**src/rtl/event_toggle_logger.sv**
```systemverilog
// event_toggle_logger: turns each level change of an upstream toggle flag into
// a one-cycle pulse, keeps saturating event and drop counters, and queues a
// timestamp per event in a first-word-fall-through FIFO.
//
// Ports:
//   clk, rst_n   clock, asynchronous active-low reset
//   toggle_in    upstream event flag; every level change is one event
//   clear        synchronous clear of counters, sticky flag and FIFO
//   evt_pulse    one-cycle pulse per detected event
//   event_count  saturating count of detected events
//   drop_count   saturating count of events lost to a full FIFO
//   overflow     sticky, set on the first dropped event
//   rec_valid    FIFO non-empty
//   rec_ready    consumer accepts the head record
//   rec_ts       timestamp of the head record
//   fifo_level   current FIFO occupancy
module event_toggle_logger #(
  parameter int unsigned CNT_W = 16,
  parameter int unsigned TS_W  = 16,
  parameter int unsigned DEPTH = 4
) (
  input  logic                     clk,
  input  logic                     rst_n,
  input  logic                     toggle_in,
  input  logic                     clear,
  output logic                     evt_pulse,
  output logic [CNT_W-1:0]         event_count,
  output logic [CNT_W-1:0]         drop_count,
  output logic                     overflow,
  output logic                     rec_valid,
  input  logic                     rec_ready,
  output logic [TS_W-1:0]          rec_ts,
  output logic [$clog2(DEPTH):0]   fifo_level
);

  localparam int unsigned AW = $clog2(DEPTH);
  localparam int unsigned LW = AW + 1;

  logic            toggle_q;
  logic [TS_W-1:0] ts;
  logic [TS_W-1:0] mem [DEPTH];
  logic [AW-1:0]   wr_ptr;
  logic [AW-1:0]   rd_ptr;

  logic            det_c;
  logic            pop_c;
  logic            full_c;
  logic            push_c;
  logic            drop_c;
  logic [AW-1:0]   rd_nxt_c;
  logic [LW-1:0]   lvl_nxt_c;
  logic [TS_W-1:0] head_nxt_c;

  // Event detection, FIFO push/pop decisions and next head record.
  always_comb begin
    det_c      = (toggle_in != toggle_q) && !clear;
    pop_c      = rec_valid && rec_ready;
    full_c     = (fifo_level == LW'(DEPTH));
    // A pop on the same edge frees the slot, so a full FIFO still accepts.
    push_c     = det_c && (!full_c || pop_c);
    drop_c     = det_c && full_c && !pop_c;
    rd_nxt_c   = rd_ptr + AW'(pop_c);
    lvl_nxt_c  = fifo_level + LW'(push_c) - LW'(pop_c);
    head_nxt_c = mem[rd_nxt_c];
    // FIFO empty after the pop: the pushed record becomes the head directly.
    if (push_c && (fifo_level == LW'(pop_c))) begin
      head_nxt_c = ts;
    end
    if (lvl_nxt_c == '0) begin
      head_nxt_c = '0;
    end
  end

  // Free-running timestamp and toggle sampling; neither is affected by clear.
  always_ff @(posedge clk or negedge rst_n) begin
    if (!rst_n) begin
      ts       <= '0;
      toggle_q <= 1'b0;
    end else begin
      ts       <= ts + TS_W'(1);
      toggle_q <= toggle_in;
    end
  end

  // Record storage; contents are only observed through valid pointers.
  always_ff @(posedge clk) begin
    if (push_c) begin
      mem[wr_ptr] <= ts;
    end
  end

  // Counters, sticky flag, FIFO pointers and registered outputs.
  always_ff @(posedge clk or negedge rst_n) begin
    if (!rst_n) begin
      evt_pulse   <= 1'b0;
      event_count <= '0;
      drop_count  <= '0;
      overflow    <= 1'b0;
      rec_valid   <= 1'b0;
      rec_ts      <= '0;
      fifo_level  <= '0;
      wr_ptr      <= '0;
      rd_ptr      <= '0;
    end else if (clear) begin
      evt_pulse   <= 1'b0;
      event_count <= '0;
      drop_count  <= '0;
      overflow    <= 1'b0;
      rec_valid   <= 1'b0;
      rec_ts      <= '0;
      fifo_level  <= '0;
      wr_ptr      <= '0;
      rd_ptr      <= '0;
    end else begin
      evt_pulse <= det_c;
      if (det_c && (event_count != '1)) begin
        event_count <= event_count + CNT_W'(1);
      end
      if (drop_c) begin
        overflow <= 1'b1;
        if (drop_count != '1) begin
          drop_count <= drop_count + CNT_W'(1);
        end
      end
      if (push_c) begin
        wr_ptr <= wr_ptr + AW'(1);
      end
      rd_ptr     <= rd_nxt_c;
      fifo_level <= lvl_nxt_c;
      rec_valid  <= (lvl_nxt_c != '0);
      rec_ts     <= head_nxt_c;
    end
  end

endmodule

```
**config.mk**
```make
export PLATFORM = ihp-sg13g2
export DESIGN_NAME = event_toggle_logger
export DESIGN_NICKNAME = d
export VERILOG_FILES = /design/src/rtl/event_toggle_logger.sv
export SDC_FILE = /design/constraint.sdc
export NUM_CORES = 1
export LEC_CHECK = 0
export BUFFER_PORTS_ARGS = -buffer_cell sg13g2_buf_2
export CAP_MARGIN = 20
export CELL_PAD_IN_SITES_DETAIL_PLACEMENT = 0
export CELL_PAD_IN_SITES_GLOBAL_PLACEMENT = 1
export CORE_UTILIZATION = 53
export CTS_CLUSTER_SIZE = 4
export DETAILED_ROUTE_END_ITERATION = 10
export PLACE_DENSITY = 0.93
export RECOVER_POWER = 100
export SETUP_SLACK_MARGIN = 0.02
export SYNTH_ARGS = -nofsm -noshare
export SYNTH_HDL_FRONTEND = slang
export SYNTH_SLANG_ARGS = --single-unit
export TNS_END_PERCENT = 1
```
**constraint.sdc**
```tcl
create_clock -name clk -period 3.02 [get_ports clk]
set_input_delay 0 -clock clk [delete_from_list [all_inputs] [get_ports clk]]
set_output_delay 0 -clock clk [all_outputs]
set_load 0.05 [all_outputs]
```
# Word level (Yosys, flattened, before mapping)
# Memories as Yosys holds them, arrays and structs flattened.
# Cells that the tools add are included.
[classes]
add_sub_neg = 7
mul = 0
n_div = 0
magnitude_cmp = 0
eq_ne = 5
shift = 0
mux = 18
bitwise_logic = 0
reduce_logical = 18
[op_table]
columns = ["cell", "count"]
rows = [
  ["$mux 16", 8],
  ["$add 16x1->16 const B", 3],
  ["$ne 16x16->1 const B", 2],
  ["$reduce_bool 2->1", 4],
  ["$logic_and 1x1->1", 7],
  ["$mux 1", 6],
  ["$mux 2", 3],
  ["$add 3x1->3", 1],
  ["$eq 3x1->1", 1],
  ["$eq 3x3->1 const B", 1],
  ["$logic_not 1->1", 3],
  ["$logic_not 3->1", 1],
  ["$mux 3", 1],
  ["$reduce_bool 3->1", 1],
  ["$sub 3x1->3", 1],
  ["$add 2x1->2", 1],
  ["$add 2x1->2 const B", 1],
  ["$reduce_and 2->1", 1],
  ["$logic_or 1x1->1", 1],
  ["$ne 1x1->1", 1],
]
[totals]
register_bits = 75
latchBits = 0
ramBits = 64
mem_bits_ro = 0
input_bits = 5
elab_cells = 60
n_memories = 1
[memory_table]
columns = ["memory", "depth", "word_bits", "rd", "rd_ports_with_merged_regs", "wr", "line", "text"]
rows = [
  ["mem", 4, 16, 1, 0, 1, "41", "logic [TS_W-1:0] mem [DEPTH];"],
]

# Depth between registers and ports, before layout
# Gate-level depths: netlist of run 1.
[depth]
ltp_word = 9
ltp_mapped = 8
mapped_depth_nobuf = 5

# Least setup slack after synthesis of run 1
# OpenSTA, ideal clock, no wires.
[synth_timing]
kind = "register to register"
start = "reg fifo_level[1]"
end = "mem mem[1][5]"
setup_ns = 0.122
arrival_ns = 1.234
slack_ns = 1.664
stages_incl_launch_ff = 9
synth_period_minus_slack_ns = 1.356
cell_sequence = "dfrbpq_1 buf_2 nor2_2 nand3_1 nand2_2 nor4_1 buf_4 buf_8 mux2_1"
[synth_via]
elab_chain_len = 6
[synth_lines]
columns = ["element", "line", "text"]
rows = [
  ["from (decl)", "33", "output logic [$clog2(DEPTH):0] fifo_level"],
  ["from (signal assigned)", "129", "fifo_level <= lvl_nxt_c;"],
  ["$eq 3x3->1", "58", "full_c = (fifo_level == LW'(DEPTH));"],
  ["$logic_not 1->1", "60", "push_c = det_c && (!full_c || pop_c);"],
  ["$logic_or 1x1->1", "60", ""],
  ["$logic_and 1x1->1", "60", ""],
  ["$mux 1", "87", "if (push_c) begin"],
  ["$mux 1 (implied by the code)", "88", "mem[wr_ptr] <= ts;"],
  ["to (decl)", "41", ""],
]
# Every way passes these cells.

# Worst setup path in the final report of run 1
[layout_timing]
start = "reg toggle_q"
end = "mem mem[0][5]"
[layout_via]
elab_chain_len = 5
[layout_lines]
columns = ["element", "line", "text"]
rows = [
  ["from (decl)", "39", "logic toggle_q;"],
  ["from (signal assigned)", "81", "toggle_q <= toggle_in;"],
  ["$ne 1x1->1", "56", "det_c = (toggle_in != toggle_q) && !clear;"],
  ["$logic_and 1x1->1", "56", ""],
  ["$logic_and 1x1->1", "60", ""],
  ["$mux 1", "87", ""],
  ["$mux 1 (implied by the code)", "88", ""],
]
# Every way passes these cells.

==> impl_metrics.toml, run 1 <==
[finish]
regArea_mm2 = 0.00681
drive_gt1_frac = 0.0591
areaGrowthSynthToFinish_pct = 18.2
design_area_mm2 = 0.0155
multi_input_area_mm2 = 0.00552
antennaDiodeCount = 0
final.fill_count = 1170
nets = 909

[placement]
dpl-instance-area_mm2 = 0.0141
hpwl_um = 17100
gp_congestion = 0.452
io_buffers = 58

[critical_path]
cp_common_cell = "buf_1"
critPathTopFamily = "simple AND/OR/NAND/NOR gates"
crit_fanout = 8
cp-start-kind = "flip-flop"
slowest_stage = "nand4_1"
worstSetupPathType = "reg -> reg"
r2r-end = "mem[0][5]$_DFFE_PP_"
r2r_start = "toggle_q$_DFF_PN0_"
cp.required_ps = 3260
reg2reg_depth = 5
regToRegSetupSlack_ps = 1130
crit_chain = "xor2_1 > buf_1 > nand4_1 > buf_1 > mux2_1"
critPathMaxStageDelay_ps = 590
cp_num_buf_inv = 2
end_kind = "flip-flop"
cp_data_arrival_time_ps = 2130

[clock_network]
cts_resized = 0
ctsHoldBuffers = 3
insertion_delay_ps = 370
root_buffer = "buf_8"
numClockSinks = 139
ctsHtreeMaxLevel = 5
postCtsSetupBuffers = 0
clk_pin_slew_ps = 30
clock_tree.buffer_depth = 3
cts_tree = "done"
cts_buffers = 49

[power_and_ir_drop]
vdd_drop_max_uv = 4740
power_density_mw_per_mm2 = 370
p_leak_nw = 652
design_power_total_mw = 5.75

[synthesis]
synth.distinct_cells = 33
postSynthCellCount = 721
synth.avg_cell_area_um2 = 18.2
yosysSeqAreaShare = 0.518
synth_seq_cells = 139
yosysWarnings = 1
yosys_most_used_dff = "dfrbpq_1"
syn_area_mm2 = 0.0131

[route]
wl_per_cell_um = 26.0
drtIter0Drc = 358
vias = 5614
first_pass_iters = 5
drtAntennaViolNets = 0
viasPerCell = 6.15
drt_wl_total_um = 23800
drc = 0

[die]
io_pins = 59
rows = 41
dieArea_mm2 = 0.0371
die_y_um = 193
fp.coreArea_mm2 = 0.0243
fp.dieW_um = 193
tap_cells = 0
start_util = 0.541

[status]
status = "complete, but fails checks"
violations = "max-fanout violations"

[sta]
drv_fanout = 1
skew_ps = 11.1
drv_slew = 0
whs_ps = 58.7
tightest_slew_ps = 693
relSlewSlack = 0.724
period_needed_ps = 1890
post-route-period-util = 0.626
hold_viol = 0
fmax_ghz = 0.529
tns_ps = 0
rsz0062_at_grt = "no"
setup-violations-final = 0

[global_routing]
globalRouteOverflowTotal = 0
grt_max_degree = 17
grt_pass1_vias = 5686
grt_antenna_before_repair = 0
grtUsageTotal = 0.0878
grt_pass1_wl_um = 38200

[worst_hold_path]
min_to = "fifo_level[0]$_DFF_PN0_"
hold_class = "in -> reg"
holdPathStages = 5
min_from = "rec_ready"

[run]
max_cap_violations = 0
[metrics by stage]
stage / utilization / instances / setup slack, ps
after floorplan: - / 784 / 1660
after CTS: 0.645 / 913 / 1090
after detailed placement: 0.578 / 850 / 1120
after global placement: 0.578 / 850 / 1240
final: 0.639 / 913 / 1130
after global routing: 0.639 / 913 / 964
[kinds of logic after synthesis]
logic type      share of synthesized area
compound gates                     0.0739
xor+xnor                           0.0486
flops                               0.518
mux                                 0.121
buf+inv                            0.0586
other cells                      0.000552
simple gates                        0.179
[layout by cell type, fill, tap and decap left out]
cell             n
or3_1           35
nand4_1         19
nand3b_1         2
and2_1           9
nor2_2           1
a221oi_1         2
a21oi_1         61
dfrbpq_1       139
buf_16          16
a21oi_2          1
buf_2            2
or2_1           33
buf_1          126
nor2b_1          4
nor3_1          17
a22oi_1         19
nor2_1          43
inv_1           48
nor4_1           6
xnor2_1         31
nand2b_1         3
and4_1           3
buf_8           33
xor2_1          13
mux2_1          88
or4_1            1
tiehi           64
nand3_1         26
o21ai_1         18
nor4_2           1
nand2_1         46
dlygate4sd3_1    3
[cell type report]
| cell class | instances | area share |
|---|---|---|
| Tie cell | 64 | 0.0299 |
| Clock inverter | 11 | 0.00385 |
| Multi-Input combinational cell | 482 | 0.355 |
| Clock buffer | 49 | 0.0968 |
| Timing Repair Buffer | 131 | 0.0632 |
| Sequential cell | 139 | 0.438 |
| Inverter | 37 | 0.0130 |
[state kept, by name (all words and copies together) (netlist names)]
register	cells
wr_ptr	2
mem	64
rec_ts	16
drop_count	16
ts	16
rd_ptr	2
fifo_level	3
toggle_q	1
overflow	1
event_count	16
rec_valid	1
evt_pulse	1
[worst max-delay path by stage]
stage	from	endpoint	slack [ps]	cells after the start
2_1_floorplan	fifo_level[1]$_DFF_PN0_	mem[1][5]$_DFFE_PP_	1660	8
3_3_place_gp	toggle_q$_DFF_PN0_	mem[0][1]$_DFFE_PP_	1240	5
3_5_place_dp	toggle_q$_DFF_PN0_	mem[0][5]$_DFFE_PP_	1120	5
4_1_cts	toggle_q$_DFF_PN0_	mem[0][5]$_DFFE_PP_	1090	5
5_1_grt	toggle_q$_DFF_PN0_	mem[1][0]$_DFFE_PP_	960	6
6_report	toggle_q$_DFF_PN0_	mem[0][5]$_DFFE_PP_	1130	5
[synth_stat cells, drive strengths merged (2+ instances only)]
cell	n	area (um2)
a21oi	62	573
a221oi	2	29.0
a22oi	19	206
and2	9	81.6
and4	3	43.5
buf	62	570
dfrbpq	139	6810
inv	37	201
mux2	88	1600
nand2	46	337
nand2b	3	27.2
nand3	26	236
nand3b	2	25.4
nand4	19	207
nor2	44	323
nor2b	4	36.3
nor3	17	169
nor4	7	109
o21ai	18	163
or2	33	299
or3	35	445
xnor2	31	450
xor2	13	189
[report_power, final]
part | internal [mW] | switching, mW
combinational | 0.300 | 0.391
clock | 1.58 | 0.672
sequential | 2.74 | 0.0762
total | 4.61 | 1.14
[per-layer routing]
layer | routed length [um] | GRT usage | share of wire | vias to the layer above
Metal5 | 0 | 0 | 0 | -
Metal4 | 1020 | 0.00241 | 0.043 | 0
Metal3 | 10100 | 0.131 | 0.42 | 179
Metal2 | 12700 | 0.228 | 0.53 | 2541
Metal1 | - | - | - | 2894
[worst min-delay path: cells and delay by family]
family                 cells  cell delay [ps]
AO/OA/AOI/OAI              1              100
buffers and inverters      1               90
XOR/XNOR                   1               90
AND/OR/NAND/NOR            2              110
No activity file was read; power rests on OpenSTA's default activity.
==> run 2: changes to the inputs <==
- CORE_UTILIZATION: 53 -> 44
- PLACE_DENSITY: 0.93 -> 0.82
- clock period: 3.02 -> 1.6 ns (I/O delays scaled with it)
==> run 2 against run 1 <==
The flow still finishes with violations (max-fanout violations). Critical endpoint is now mem[0][4]$_DFFE_PP_. Clock power increased by 88%. Critical path type unchanged. Largest power group unchanged. Via count fell by 3.1%. Clock-buffer cell count unchanged.
==> impl_metrics.toml, run 2 (synthesis results as in run 1) <==
[die]
fp.dieW_um = 208
rows = 45
fp.coreArea_mm2 = 0.0293
die_y_um = 208
tap_cells = 0
dieArea_mm2 = 0.0432
start_util = 0.449
io_pins = 59

[clock_network]
clock_tree.buffer_depth = 3
ctsHtreeMaxLevel = 5
cts_tree = "done"
numClockSinks = 139
clk_pin_slew_ps = 20
insertion_delay_ps = 370
root_buffer = "buf_8"
cts_buffers = 49
cts_resized = 0

[route]
first_pass_iters = 4
drtIter0Drc = 295
vias = 5438
drc = 0
drt_wl_total_um = 22800
viasPerCell = 5.80
drtAntennaViolNets = 0
wl_per_cell_um = 24.3

[critical_path]
worstSetupPathType = "reg -> reg"
cp_common_cell = "buf_1"
crit_chain = "nor2_2 > nand3_1 > nand4_1 > buf_1 > buf_1 > mux2_1"
crit_fanout = 8
regToRegSetupSlack_ps = 140
end_kind = "flip-flop"
cp_num_buf_inv = 2
worst-path-stages = 6
r2r_start = "fifo_level[0]$_DFF_PN0_"
cp_data_arrival_time_ps = 1700
reg2reg_depth = 6
cp-start-kind = "flip-flop"
critPathTopFamily = "simple AND/OR/NAND/NOR gates"
cp.required_ps = 1850
critPathMaxStageDelay_ps = 270
slowest_stage = "buf_1"
r2r-end = "mem[0][4]$_DFFE_PP_"

[sta]
post-route-period-util = 0.910
period_needed_ps = 1460
tightest_slew_ps = 345
setup-violations-final = 0
rsz0062_at_grt = "no"
fmax_ghz = 0.687
tns_ps = 0
skew_ps = 7.40
drv_slew = 0
hold_viol = 0
drv_fanout = 1
whs_ps = 37.3
relSlewSlack = 0.862

[status]
violations = "max-fanout violations"
status = "complete, but fails checks"

[worst_hold_path]
hold_class = "in -> reg"
holdPathStages = 5
min_to = "fifo_level[0]$_DFF_PN0_"
min_from = "rec_ready"

[power_and_ir_drop]
p_switching_mw = 2.13
power_frac_seq = 0.488
clkPwrFrac = 0.389
power_frac_comb = 0.123
switching_share = 0.196
intPower_mw = 8.74
vdd_drop_max_uv = 16100
p_leak_nw = 939
power_density_mw_per_mm2 = 688

[global_routing]
globalRouteOverflowTotal = 0
grt_antenna_before_repair = 0
grt_pass1_wl_um = 36400
grtUsageTotal = 0.0726
grt_max_degree = 17
grt_pass1_vias = 5745

[placement]
dpl-instance-area_mm2 = 0.0143
io_buffers = 58
gp_congestion = 0.436
hpwl_um = 16800

[finish]
regArea_mm2 = 0.00681
final_cell_mix = "dfrbpq_1 (139), buf_1 (138), mux2_1 (88)"
drive_gt1_frac = 0.0758
nets = 933
final_common_cell = "dfrbpq_1"
final_util = 0.539
top_register = "mem"
design_area_mm2 = 0.0158
largest_reg_flops = 64
multi_input_area_mm2 = 0.00556
final.fill_count = 1606
antennaDiodeCount = 0
areaGrowthSynthToFinish_pct = 20.2

[run]
max_cap_violations = 0
[run 2: cell count changes in the layout (fill, tap and decap cells not counted), sizes merged]
cell,before,now
buf,177,201
[run 2: cell type report]
type,instances,area share
Sequential cell,139,0.431
Inverter,37,0.0127
Multi-Input combinational cell,482,0.351
Clock buffer,49,0.0952
Timing Repair Buffer,155,0.0767
Tie cell,64,0.0294
Clock inverter,11,0.00379
[run 2: metrics by stage]
stage          power [mW]  std cells  worst slack (ps)
6_report             10.9        937               144
3_3_place_gp         6.68        871               247
3_5_place_dp         6.69        871               168
2_1_floorplan        6.33        784               244
4_1_cts              10.9        934               152
5_1_grt              11.3        937              36.6
[run 2: power groups by stage]
stage | Combinational, mW | Clock [mW] | Sequential, mW
after floorplan | 0.877 | 0 | 5.45
after global placement | 1.34 | 0 | 5.34
after detailed placement | 1.35 | 0 | 5.34
after CTS | 1.36 | 4.27 | 5.30
after global routing | 1.48 | 4.44 | 5.33
final | 1.34 | 4.23 | 5.30
[run 2: worst max-delay path by stage]
| stage | slack, ps | start | to |
|---|---|---|---|
| finish | 140 | fifo_level[0]$_DFF_PN0_ | mem[0][4]$_DFFE_PP_ |
| global route | 40 | fifo_level[0]$_DFF_PN0_ | mem[0][4]$_DFFE_PP_ |
| CTS | 150 | toggle_q$_DFF_PN0_ | rec_ts[3]$_DFF_PN0_ |
| detailed placement | 170 | toggle_q$_DFF_PN0_ | rec_ts[3]$_DFF_PN0_ |
| global placement | 250 | toggle_q$_DFF_PN0_ | rec_ts[8]$_DFF_PN0_ |
| floorplan | 240 | fifo_level[1]$_DFF_PN0_ | mem[1][5]$_DFFE_PP_ |
[run 2: worst reg2reg max path, stage by stage, from the launching register on]
cell and delay [ps]:
dfrbpq_1 230, nor2_2 130, nand3_1 200, nand4_1 120, buf_1 150, buf_1 270
mux2_1 230
[run 2: timing repair]
item / in CTS / in global routing
hold buffers: 3 / 0
setup buffers: 0 / 3
endpoints found under the setup margin: 0 / 1
hold endpoints to repair: 8 / 0
[run 2: metal layers]
metal / vias to the layer above / global-route usage / wire [um]
Metal5: - / 0 / 0
Metal4: 0 / 0 / 388
Metal3: 64 / 0.117 / 10100
Metal2: 2437 / 0.179 / 12300
Metal1: 2937 / - / -
==> run 3: changes to the inputs <==
- REMOVE_ABC_BUFFERS: not set -> 1
==> run 3 against run 2 <==
The flow still finishes with violations (max-fanout violations). Worst hold slack improved by 130 ps. Clock power increased by 0.9%. Clock-buffer cell count unchanged. Flip-flop and latch count unchanged. Via count increased by 0.94%. Final cell count unchanged. Die area unchanged. Critical path type unchanged.
==> impl_metrics.toml, run 3 (synthesis results as in run 1) <==
[worst_hold_path]
holdPathStages = 2
min_from = "toggle_in"
hold_class = "in -> reg"

[die]
rows = 45
fp.dieW_um = 208
dieArea_mm2 = 0.0432
fp.coreArea_mm2 = 0.0293
tap_cells = 0
die_y_um = 208
io_pins = 59
start_util = 0.449

[power_and_ir_drop]
design_power_total_mw = 10.9
p_switching_mw = 2.15
power_density_mw_per_mm2 = 691
switching_share = 0.198
power_frac_seq = 0.487
p_leak_nw = 933
clkPwrFrac = 0.392
vdd_drop_max_uv = 18800
power_frac_comb = 0.122
intPower_mw = 8.74

[run]
max_cap_violations = 0

[clock_network]
root_buffer = "buf_8"
numClockSinks = 139
ctsHtreeMaxLevel = 5
insertion_delay_ps = 390
clock_tree.buffer_depth = 3
clk_pin_slew_ps = 30
cts_buffers = 49
cts_tree = "done"

[sta]
setup-violations-final = 0
tns_ps = 0
hold_viol = 0
setup_ws_ps = 158
period_needed_ps = 1440
tightest_slew_ps = 545
relSlewSlack = 0.783
skew_ps = 28.5
drv_fanout = 1
post-route-period-util = 0.901
rsz0062_at_grt = "no"
drv_slew = 0
fmax_ghz = 0.693

[placement]
place_ws_ps = 115
dpl-instance-area_mm2 = 0.0143
hpwl_um = 17000
io_buffers = 58
gp_congestion = 0.454

[finish]
final_cell_mix = "dfrbpq_1 (139), buf_1 (130), mux2_1 (88)"
antennaDiodeCount = 0
multi_input_area_mm2 = 0.00552
drive_gt1_frac = 0.0790
top_register = "mem"
areaGrowthSynthToFinish_pct = 20.0
final_common_cell = "dfrbpq_1"
final_util = 0.538
largest_reg_flops = 64
final.fill_count = 1639
design_area_mm2 = 0.0158
nets = 933
regArea_mm2 = 0.00681

[route]
drt_wl_total_um = 23600
drtAntennaViolNets = 0
viasPerCell = 5.86
first_pass_iters = 4
drtIter0Drc = 226
vias = 5489
wl_per_cell_um = 25.2
drc = 0

[global_routing]
globalRouteOverflowTotal = 0
grt_antenna_before_repair = 0
grtUsageTotal = 0.0746
grt_pass1_wl_um = 37000
grt_pass1_vias = 5634
grt_max_degree = 17

[status]
status = "complete, but fails checks"
violations = "max-fanout violations"

[critical_path]
end_kind = "flip-flop"
cp-start-kind = "flip-flop"
cp_data_arrival_time_ps = 1700
crit_fanout = 6
cp.required_ps = 1860
critPathLaunch = "drop_count[2]$_DFFE_PN0P_"
worstSetupPathType = "reg -> reg"
reg2reg_depth = 5
r2r_start = "drop_count[2]$_DFFE_PN0P_"
[run 3: cell types whose count changed in the layout (fill, tap and decap cells not counted), sizes merged]
| cell | delta |
|---|---|
| dlygate4sd3 | +1 |
| buf | -1 |
[run 3: worst max-delay path: stages (launching register included)]
cell and delay, ps:
dfrbpq_1 220, nand4_1 240, nor4_1 520, nand3b_1 190
xor2_1 110, nor2_1 40
[run 3: per-stage QoR]
stage | instances | hold slack [ps]
finish | 937 | 166
global route | 937 | 164
CTS | 932 | 133
detailed placement | 868 | 123
global placement | 868 | 120
floorplan | 722 | 32.2
[run 3: area by class of cell]
class                   count  share of cell area
clock buffers              49              0.0953
clock inverters            11             0.00380
inverters                  37              0.0128
multi-input cells         482               0.350
flip-flops and latches    139               0.432
tie cells                  64              0.0294
repair buffers            155              0.0769
[run 3: worst paths after layout]
path / to / slack [ps]
setup / recovery: drop_count[1]$_DFFE_PN0P_ / 160
hold / removal: toggle_q$_DFF_PN0_ / 170
setup reg to reg: drop_count[1]$_DFFE_PN0P_ / 160
hold reg to reg: mem[0][0]$_DFFE_PP_ / 280
max in group asynchronous: rec_ts[11]$_DFF_PN0_ / 710
min in group asynchronous: drop_count[9]$_DFFE_PN0P_ / 320
[run 3: power groups by stage]
stage               registers (mW)  clock network (mW)  logic (mW)
floorplan                     5.49                   0       0.786
global placement              5.34                   0        1.33
global route                  5.34                4.49        1.46
detailed placement            5.35                   0        1.34
CTS                           5.31                4.31        1.36
finish                        5.30                4.27        1.32
[run 3: layer usage]
metal   vias up  routed length, um  GRT usage
Metal5        -                  0          0
Metal4        0                681    0.00144
Metal3       87              11200      0.128
Metal2     2458              11700      0.174
Metal1     2944                  -          -
[run 3: repair_timing]
action / CTS / global route
hold buffers: 4 / 0
endpoints found under the hold margin: 18 / 0
gates resized for setup: 0 / 1
endpoints found under the setup margin: 0 / 3
setup buffers: 0 / 5
